File: src/rtl/mem_port_arbiter.sv
// mem_port_arbiter: shares one synchronous-read memory between a cpu port and an ext port
module mem_port_arbiter #(
  parameter int ADDR_WIDTH = 6,
  parameter int DATA_WIDTH = 16,
  parameter int FIXED_PRIO = 0
) (
  input  logic                  clk,
  input  logic                  rst_n,
  input  logic                  req0,
  input  logic                  req1,
  input  logic                  we0,
  input  logic                  we1,
  input  logic [ADDR_WIDTH-1:0] addr0,
  input  logic [ADDR_WIDTH-1:0] addr1,
  input  logic [DATA_WIDTH-1:0] wdata0,
  input  logic [DATA_WIDTH-1:0] wdata1,
  output logic                  gnt0,
  output logic                  gnt1,
  output logic                  rvalid0,
  output logic                  rvalid1,
  output logic [DATA_WIDTH-1:0] rdata0,
  output logic [DATA_WIDTH-1:0] rdata1,
  input  logic [DATA_WIDTH-1:0] mem_in,
  output logic                  mem_we,
  output logic [ADDR_WIDTH-1:0] mem_addr,
  output logic [DATA_WIDTH-1:0] mem_data
);
  typedef enum logic [1:0] {IDLE, ACCESS, RDATA} state_t;
  state_t                state, state_d;
  logic                  owner, owner_d, last_owner, last_owner_d, win;
  logic [1:0]            gnt, gnt_d, rvalid, rvalid_d;
  logic                  mem_we_d;
  logic [ADDR_WIDTH-1:0] mem_addr_d;
  logic [DATA_WIDTH-1:0] mem_data_d;
  // register state and every output except read data; reset abandons any access at once
  always_ff @(posedge clk or negedge rst_n)
    if (!rst_n) begin
      state      <= IDLE;
      owner      <= 1'b0;
      last_owner <= 1'b1;
      gnt        <= 2'b00;
      rvalid     <= 2'b00;
      mem_we     <= 1'b0;
      mem_addr   <= '0;
      mem_data   <= '0;
    end else begin
      state      <= state_d;
      owner      <= owner_d;
      last_owner <= last_owner_d;
      gnt        <= gnt_d;
      rvalid     <= rvalid_d;
      mem_we     <= mem_we_d;
      mem_addr   <= mem_addr_d;
      mem_data   <= mem_data_d;
    end
  // arbitration and transaction sequencing; mem_we doubles as the latched write flag during ACCESS
  always_comb begin
    state_d      = state;
    owner_d      = owner;
    last_owner_d = last_owner;
    gnt_d        = 2'b00;
    rvalid_d     = 2'b00;
    mem_we_d     = 1'b0;
    mem_addr_d   = mem_addr;
    mem_data_d   = mem_data;
    win          = (req0 && req1) ? ((FIXED_PRIO != 0) ? 1'b0 : ~last_owner) : req1;
    if (state == IDLE && (req0 || req1)) begin
      state_d      = ACCESS;
      owner_d      = win;
      last_owner_d = win;
      gnt_d        = win ? 2'b10 : 2'b01;
      mem_we_d     = win ? we1 : we0;
      mem_addr_d   = win ? addr1 : addr0;
      mem_data_d   = win ? wdata1 : wdata0;
    end else if (state == ACCESS) begin
      state_d  = mem_we ? IDLE : RDATA;
      rvalid_d = mem_we ? 2'b00 : (owner ? 2'b10 : 2'b01);
    end else if (state == RDATA) begin
      state_d = IDLE;
    end
  end
  assign gnt0    = gnt[0];
  assign gnt1    = gnt[1];
  assign rvalid0 = rvalid[0];
  assign rvalid1 = rvalid[1];
  assign rdata0  = rvalid[0] ? mem_in : '0;
  assign rdata1  = rvalid[1] ? mem_in : '0;
endmodule

File: config.mk
export PLATFORM = asap7
export DESIGN_NAME = mem_port_arbiter
export DESIGN_NICKNAME = d
export VERILOG_FILES = /design/src/rtl/mem_port_arbiter.sv
export SDC_FILE = /design/constraint.sdc
export NUM_CORES = 1
export LEC_CHECK = 0
export ABC_AREA = 1
export BUFFER_PORTS_ARGS = -buffer_cell BUFx4_ASAP7_75t_R
export CAP_MARGIN = 20
export CORE_ASPECT_RATIO = 1.5
export CORE_MARGIN = 1
export CORE_UTILIZATION = 49
export CORNER = BC
export DETAILED_ROUTE_END_ITERATION = 7
export GPL_ROUTABILITY_DRIVEN = 1
export PLACE_DENSITY = 0.9
export SLEW_MARGIN = 20
export SYNTH_ARGS = -nofsm -noshare
export SYNTH_HDL_FRONTEND = slang
export SYNTH_SLANG_ARGS = --single-unit
File: constraint.sdc
# times in ps, capacitances in fF
create_clock -name clk -period 200 [get_ports clk]
set_clock_uncertainty 10 [all_clocks]
set_input_delay 10 -clock clk [delete_from_list [all_inputs] [get_ports clk]]
set_output_delay 10 -clock clk [all_outputs]
set_load 5 [all_outputs]
Word-level counts from Yosys, hierarchy flattened:

Index checks and enable logic that the tools add are counted.

* flip-flop bits (word level): 31
* bits of input ports: 66
* word-level logic and storage cells: 33

* bitwise gates (word level): 1
* reductions and logical operators: 5
* mux-type cells: 17
* equal/unequal tests: 2

Operators by type and width (number)
* $mux 16: 3
* $mux 2: 10
* $mux 6: 1
* $mux 1: 3
* $reduce_bool 3->1: 1
* $eq 2x1->1 const B: 1
* $eq 2x2->1 const B: 1
* $logic_and 1x1->1: 2
* $logic_not 2->1: 1
* $logic_or 1x1->1: 1
* $not 1->1: 1

Longest topological paths before layout:

Gate-level depths: netlist (run 1).

* depth after elaboration: 4
* mapped depth: 7

Least setup slack after synthesis (run 1):

Ideal clock, no wire load.

* kind: reg-to-reg
* start point: register state[1]
* end point: register mem_data[15]
* setup time: 14.9 ps
* data required time: 175.1 ps
* slack: 28.8 ps
* stages on the path, launching flop included: 7
* buffers on the path: 1
* arrival: 146.3 ps
* cell sequence: DFFASRHQNx1 -> NAND2x1 -> NOR2x2 -> INVx4 -> BUFx12f -> NAND2x2 -> NAND2x2

* longest elaborated chain between the ends: 2

RTL lines
* from (decl): RTL line 29 `state_t state, state_d;`
* from (signal assigned): RTL line 47 `state <= state_d;`
* $logic_not 2->1: RTL line 67 `if (state == IDLE && (req0 || req1)) begin`
* $logic_and 1x1->1: RTL line 67
* to (signal assigned): RTL line 54 `mem_data <= mem_data_d;`
* to (decl): RTL line 26 `output logic [DATA_WIDTH-1:0] mem_data`

No other way between the ends.
A chain may end at the register's enable or synchronous reset.

Final worst setup path (run 1):

* start point: register last_owner
* end point: register mem_data[1]

* longest elaborated chain between the ends: 3

RTL lines
* from (decl): RTL line 30 `logic owner, owner_d, last_owner, last_owner_d, win;`
* from (signal assigned): RTL line 49 `last_owner <= last_owner_d;`
* $not 1->1: RTL line 66 `win = (req0 && req1) ? ((FIXED_PRIO != 0) ? 1'b0 : ~last_owner) : req1;`
* $mux 1: RTL line 66
* $mux 16: RTL line 74 `mem_data_d = win ? wdata1 : wdata0;`

No other way between the ends.

==> qor.csv, run 1 <==
metric;value;unit
cp-startpoint;last_owner$_DFFE_PN1P_;
setup_viol;0;
syn_to_final_growth;57.8;%
postLayoutCellArea;55.6;um2
yosysMostFrequentCell;INVx1;
hold_viol;0;
synth_common_cells;94 x INVx1, 54 x NOR2x1, 38 x NAND2x2, 31 x DFFASRHQNx1, 25 x OAI21x1;
via_count;3022;
maxSlewHeadroom;0.665;
fp-row-count;38;
p_leak;31.0;nW
p_total;1.96;mW
path_clk_slew;23;ps
syn-cell-area;35.2;um2
ys.flop_type;DFFASRHQNx1;
status;completed;
synth_top_area_frac;0.334;
grt_overflow;0;
ys_seq_area_frac;0.334;
maxCapViolCount;0;
crit_end;mem_data[1]$_DFFE_PN0P_;
fmax;5.52;GHz
first_pass_iters;2;
cp-end-kind;register;
fin_crit_sh;0.905;
drc_errors;0;
routed_wl;880;um
via_per_inst;5.17;
r2r-start;last_owner$_DFFE_PN1P_;
ctsRootBufferMaster;BUFx2;
yosys_warnings;1;
timing.rr.end;mem_data[1]$_DFFE_PN0P_;
dp_hpwl;653;um
yosysTopAreaCell;DFFASRHQNx1;
grt_pass1_vias;3193;
die_h;12.4;um
fin_nets;574;
wire_per_inst;1.50;um
reg2reg_slack;19;ps
cts_max_level;2;
avgSynthCellArea;0.117;um2
wl_m2;245;um
worstPathArrival;196;ps
drt_iter0_markers;10;
fin_setup_tns;0;ps
holdWs;3.84;ps
power_density;35200;mW/mm2
antenna_cells;0;
hold_class;in2async;
clock-sinks;31;
synth_area_leaders;DFFASRHQNx1 33%, NAND2x2 16%, NOR2x1 13%;
gp_congestion;0.539;
drtAntennaViolNets;0;
async_flop_share;1.00;
slew_viol_final;0;
path_max_fanout;11;
synth.distinct_cells;19;
grt_pass1_wl;1450;um
setup_slack;19.0;ps
place_area;50.9;um2
synth_cells;300;
m3_length;478;um
tritoncts;done;
critPathLaunchType;register;
grt_start_max_net_pins;32;
grt_util_all_layers;0.104;
clockBufferDepth;2;
ys_seq_elements;31;
layout-drive-gt1-share;0.466;
ir_worst_vdd;8.85;mV
place_ws;29.1;ps
wl_m4;95;um
cts_setup_buffers;0;
io_buffers;124;
insertion_delay;37;ps
coreArea;70.4;um2
finalCriticalPeriod;181;ps
critPathRequiredTime;215;ps
tightest_slew;107;ps
die_w;8.92;um
worstSetupPathType;reg2reg;
cts_buffers;5;
num_io_pins;125;
start_util;0.501;
worstRegToRegCells;8;
rsz0062_at_grt;no;
dieArea;110;um2
==> worst min-delay path by stage <==
stage,startpoint,to,slack (ps)
detailed placement,rst_n,mem_addr[2]$_DFFE_PN0P_,11
global placement,rst_n,mem_data[8]$_DFFE_PN0P_,12
finish,rst_n,mem_data[4]$_DFFE_PN0P_,4
floorplan,rst_n,last_owner$_DFFE_PN1P_,-26
CTS,wdata1[1],mem_data[1]$_DFFE_PN0P_,4
global route,wdata1[1],mem_data[1]$_DFFE_PN0P_,5
==> worst max-delay path, cell delays in order (launching register included) <==
cell,delay [ps]
DFFASRHQNx1,54
INVx1,13
NAND2x1,9
BUFx3,25
AOI21x1,12
BUFx2,15
OAI21x1,6
BUFx2,16
NAND2x1,7
==> what timing repair did <==
action	CTS	global route
gates resized for setup	0	0
hold endpoints to repair	54	0
hold buffers	52	0
==> registers in the layout (all words and copies together) (netlist names) <==
| signal | count |
|---|---|
| last_owner | 1 |
| mem_addr | 6 |
| gnt | 2 |
| mem_we | 1 |
| mem_data | 16 |
| rvalid | 2 |
| owner | 1 |
| state | 2 |
==> area by class of cell <==
cell class | count | area, um2
sequential | 31 | 11.8
clock inverter | 1 | 0.0729
multi-input combinational | 158 | 17.6
timing repair buffer | 186 | 17.6
fill | 294 | 14.8
clock buffer | 7 | 0.773
inverter | 95 | 4.20
tap | 76 | 2.22
tie | 31 | 1.36
==> metal layers <==
layer | part of all wire | vias to the layer above | GRT usage
M6 | 0 | 0 | 0
M3 | 0.54 | 228 | 0.239
M7 | 0 | - | 0
M1 | - | 1227 | -
M2 | 0.28 | 1494 | 0.193
M4 | 0.11 | 73 | 0.0326
M5 | 0.068 | 0 | 0.0382
==> per-stage QoR <==
step | cells | util
after detailed placement | 525 | 0.724
after global placement | 525 | 0.724
after global routing | 585 | 0.790
final | 585 | 0.790
after CTS | 585 | 0.790
after floorplan | 330 | -
==> cells by family (layout without fill, tap and decap cells) <==
logic type	after synthesis	after routing	share of synthesized area
AO/OA/AOI/OAI	50	50	0.164
other	1	31	0.00124
buffers and inverters	110	289	0.166
AND/OR/NAND/NOR	108	108	0.335
flip-flops	31	31	0.334
==> power by group <==
group | switching (mW) | internal, mW | leakage (nW)
clock network | 0.0846 | 0.0923 | 0.647
registers | 0.0460 | 0.371 | 3.48
logic | 0.805 | 0.556 | 26.8
total | 0.935 | 1.02 | 31.0
==> placed cells by master (no fill, tap or decap), drive strengths merged <==
cell / Yosys / layout
AND4: 2 / 2
OA21: 1 / 1
AOI21: 23 / 23
INV: 95 / 96
BUF: 15 / 193
DFFASRHQN: 31 / 31
AO21: 1 / 1
NAND2: 49 / 49
NOR2: 56 / 56
AND2: 1 / 1
TIEHI: 1 / 31
OAI21: 25 / 25
No activity file was read; power rests on OpenSTA's default activity.
==> run 2: changes to the inputs <==
--- a/config.mk
+++ b/config.mk
@@ -8,13 +8,16 @@
 export ABC_AREA = 1
 export BUFFER_PORTS_ARGS = -buffer_cell BUFx4_ASAP7_75t_R
 export CAP_MARGIN = 20
+export CELL_PAD_IN_SITES_DETAIL_PLACEMENT = 1
+export CELL_PAD_IN_SITES_GLOBAL_PLACEMENT = 2
 export CORE_ASPECT_RATIO = 1.5
 export CORE_MARGIN = 1
-export CORE_UTILIZATION = 49
+export CORE_UTILIZATION = 28
 export CORNER = BC
 export DETAILED_ROUTE_END_ITERATION = 7
 export GPL_ROUTABILITY_DRIVEN = 1
-export PLACE_DENSITY = 0.9
+export PLACE_DENSITY = 0.89
+export REMOVE_ABC_BUFFERS = 1
 export SLEW_MARGIN = 20
 export SYNTH_ARGS = -nofsm -noshare
 export SYNTH_HDL_FRONTEND = slang
==> run 2 against run 1 <==
Compared with the run above:
- clock-buffer cell count is 1 higher
- hold slack worse by 3.4 ps
- via count is 2.0% lower
- final area is 1.6% higher
- critical path depth is 1 lower
- die area is 59% higher
- register-to-register slack better by 2 ps
- non-clock buffer count is 5 higher
- total power is 0.70% lower
- combinational power hardly changed
- clock power is 5% higher
- largest power group unchanged
- core utilization is 33 points lower
==> qor.csv, run 2 (synthesized netlist as in run 1, its figures left out) <==
metric;value;unit;change
slowest_delay;52;ps;was 54 ps
fp-row-count;50;;was 38
cts_resized;0;;unchanged
layout-drive-gt1-share;0.471;;was 0.466
seqPwrFrac;0.215;;was 0.213
path_clk_slew;15;ps;was 23 ps
slew_viol_final;0;;unchanged
ir_worst_vdd;6.38;mV;was 8.85 mV
dp_hpwl;716;um;was 653 um
worstPathArrival;195;ps;was 196 ps
crit_cells;7;;was 8
rsz0062_at_grt;no;;unchanged
regMostFlops;mem_data;;unchanged
via_count;2961;;was 3,022
critPathRequiredTime;217;ps;was 215 ps
clkPwrFrac;0.095;;was 0.090
crit_chain;INVx1 > NAND2x1 > BUFx3 > AOI21x1 > OAI21x1 > BUFx2 > NAND2x2;;was INVx1 > NAND2x1 > BUFx3 > AOI21x1 > BUFx2 > OAI21x1 > BUFx2 > NAND2x1
power_density;34400;mW/mm2;was 35,200 mW/mm2
fin_util;0.458;;was 0.790
worstSetupPathType;reg2reg;;unchanged
ctsRootBufferMaster;BUFx4;;was BUFx2
dieArea;176;um2;was 110 um2
insertion_delay;40;ps;was 37 ps
switching_share;0.471;;was 0.478
die_h;15.7;um;was 12.4 um
syn_to_final_growth;60.3;%;was 57.8%
grt_start_max_net_pins;32;;unchanged
slowest_stage;DFFASRHQNx1;;unchanged
drtAntennaViolNets;0;;unchanged
fin_nets;579;;was 574
antenna_cells;0;;unchanged
drc_errors;0;;unchanged
fin_cells;614;;was 585
fin_crit_sh;0.893;;was 0.905
first_pass_iters;2;;unchanged
internal_power;1.03;mW;was 1.02 mW
layout_commonest_cell;BUFx4;;unchanged
tritoncts;done;;unchanged
routed_wl;882;um;was 880 um
holdWs;0.389;ps;was 3.84 ps
finalCriticalPeriod;179;ps;was 181 ps
clock-sinks;31;;unchanged
fin_setup_tns;0;ps;unchanged
via_per_inst;4.82;;was 5.17
cts_buffers;5;;unchanged
critPathLaunchType;register;;unchanged
die_w;11.2;um;was 8.92 um
grt_overflow;0;;unchanged
wire_per_inst;1.44;um;was 1.50 um
fmax;5.60;GHz;was 5.52 GHz
dp.cells;550;;was 525
start_util;0.286;;was 0.501
drt_iter0_markers;26;;was 10
gp_congestion;0.514;;was 0.539
hold_viol;0;;unchanged
status;completed;;unchanged
final_cell_mix;129 x BUFx4, 94 x INVx1, 58 x BUFx2;;was 124 x BUFx4, 94 x INVx1, 57 x BUFx2
num_io_pins;125;;unchanged
path_max_fanout;14;;was 11
largest_reg_flops;16;;unchanged
combinationalPowerShare;0.690;;was 0.696
p_leak;31.0;nW;about the same
tightest_slew;109;ps;was 107 ps
switchingPower;0.915;mW;was 0.935 mW
cts_setup_buffers;0;;unchanged
path_delay_family;buffers and inverters;;unchanged
grt_pass1_vias;3258;;was 3,193
io_buffers;124;;unchanged
maxCapViolCount;0;;unchanged
coreArea;123;um2;was 70.4 um2
reg_top3;mem_data (16), mem_addr (6);;unchanged
maxSlewHeadroom;0.660;;was 0.665
cts_max_level;2;;unchanged
cp-end-kind;register;;unchanged
grt_util_all_layers;0.0660;;was 0.104
worstRegToRegCells;7;;was 8
cp_num_buf_inv;3;;was 4
hold_class;in2async;;unchanged
clockBufferDepth;2;;unchanged
setup_viol;0;;unchanged
grt_pass1_wl;1490;um;was 1450 um
==> run 2: cell count changes in the layout (fill, tap and decap cells not counted) <==
cell and delta:
INVx3 -1, BUFx8 -1, BUFx2 +1, BUFx6f -4, BUFx4 +5, BUFx3 +5
==> run 2: final timing paths <==
check | from | end | slack, ps
worst max register to register | last_owner$_DFFE_PN1P_ | mem_addr[5]$_DFFE_PN0P_ | 21
min in group clk | wdata1[2] | mem_data[2]$_DFFE_PN0P_ | 3
max in group asynchronous | rst_n | last_owner$_DFFE_PN1P_ | 128
worst min-delay path | rst_n | mem_data[11]$_DFFE_PN0P_ | 0.4
worst min register to register | owner$_DFFE_PN0P_ | owner$_DFFE_PN0P_ | 33
worst max-delay path | last_owner$_DFFE_PN1P_ | mem_addr[5]$_DFFE_PN0P_ | 21
==> run 2: routing by layer <==
metal / vias to the layer above / global-route usage / wire length (um)
M6: 0 / 0 / 0
M4: 51 / 0.0252 / 77
M7: - / 0 / 0
M1: 1237 / - / -
M5: 0 / 0.0230 / 49
M3: 155 / 0.145 / 443
M2: 1518 / 0.126 / 312
==> run 2: per-stage QoR <==
stage | setup WS [ps] | power (mW) | instance area, um2
6_report | 21.3 | 1.94 | 56.5
5_1_grt | 12.8 | 2.02 | 56.5
4_1_cts | 22.6 | 1.96 | 56.5
3_5_place_dp | 28.4 | 1.71 | 51.5
3_3_place_gp | 33.5 | 1.70 | 51.5
2_1_floorplan | -32.6 | 1.32 | 34.9
==> run 2: power groups by stage <==
stage	registers, mW	clock network [mW]	logic (mW)
finish	0.417	0.185	1.34
global route	0.423	0.197	1.40
CTS	0.418	0.188	1.35
floorplan	0.452	0	0.866
detailed placement	0.424	0	1.29
global placement	0.422	0	1.28
==> run 2: worst reg2reg max path: stages, from the launching register on <==
cell         delay (ps)
DFFASRHQNx1          52
INVx1                13
NAND2x1               9
BUFx3                25
AOI21x1              23
OAI21x1               8
BUFx2                18
NAND2x2               7
==> run 2: layout make-up <==
type / instances / area [um2]
clock buffer: 8 / 0.889
fill: 904 / 66.7
inverter: 95 / 4.20
multi-input combinational: 158 / 17.6
sequential: 31 / 11.8
tap: 100 / 2.92
tie: 31 / 1.36
timing repair buffer: 191 / 17.8
==> run 2: what timing repair did <==
action                     4_1_cts  5_1_grt
setup endpoints to repair        0        0
hold endpoints to repair        54        0
hold buffers                    56        0
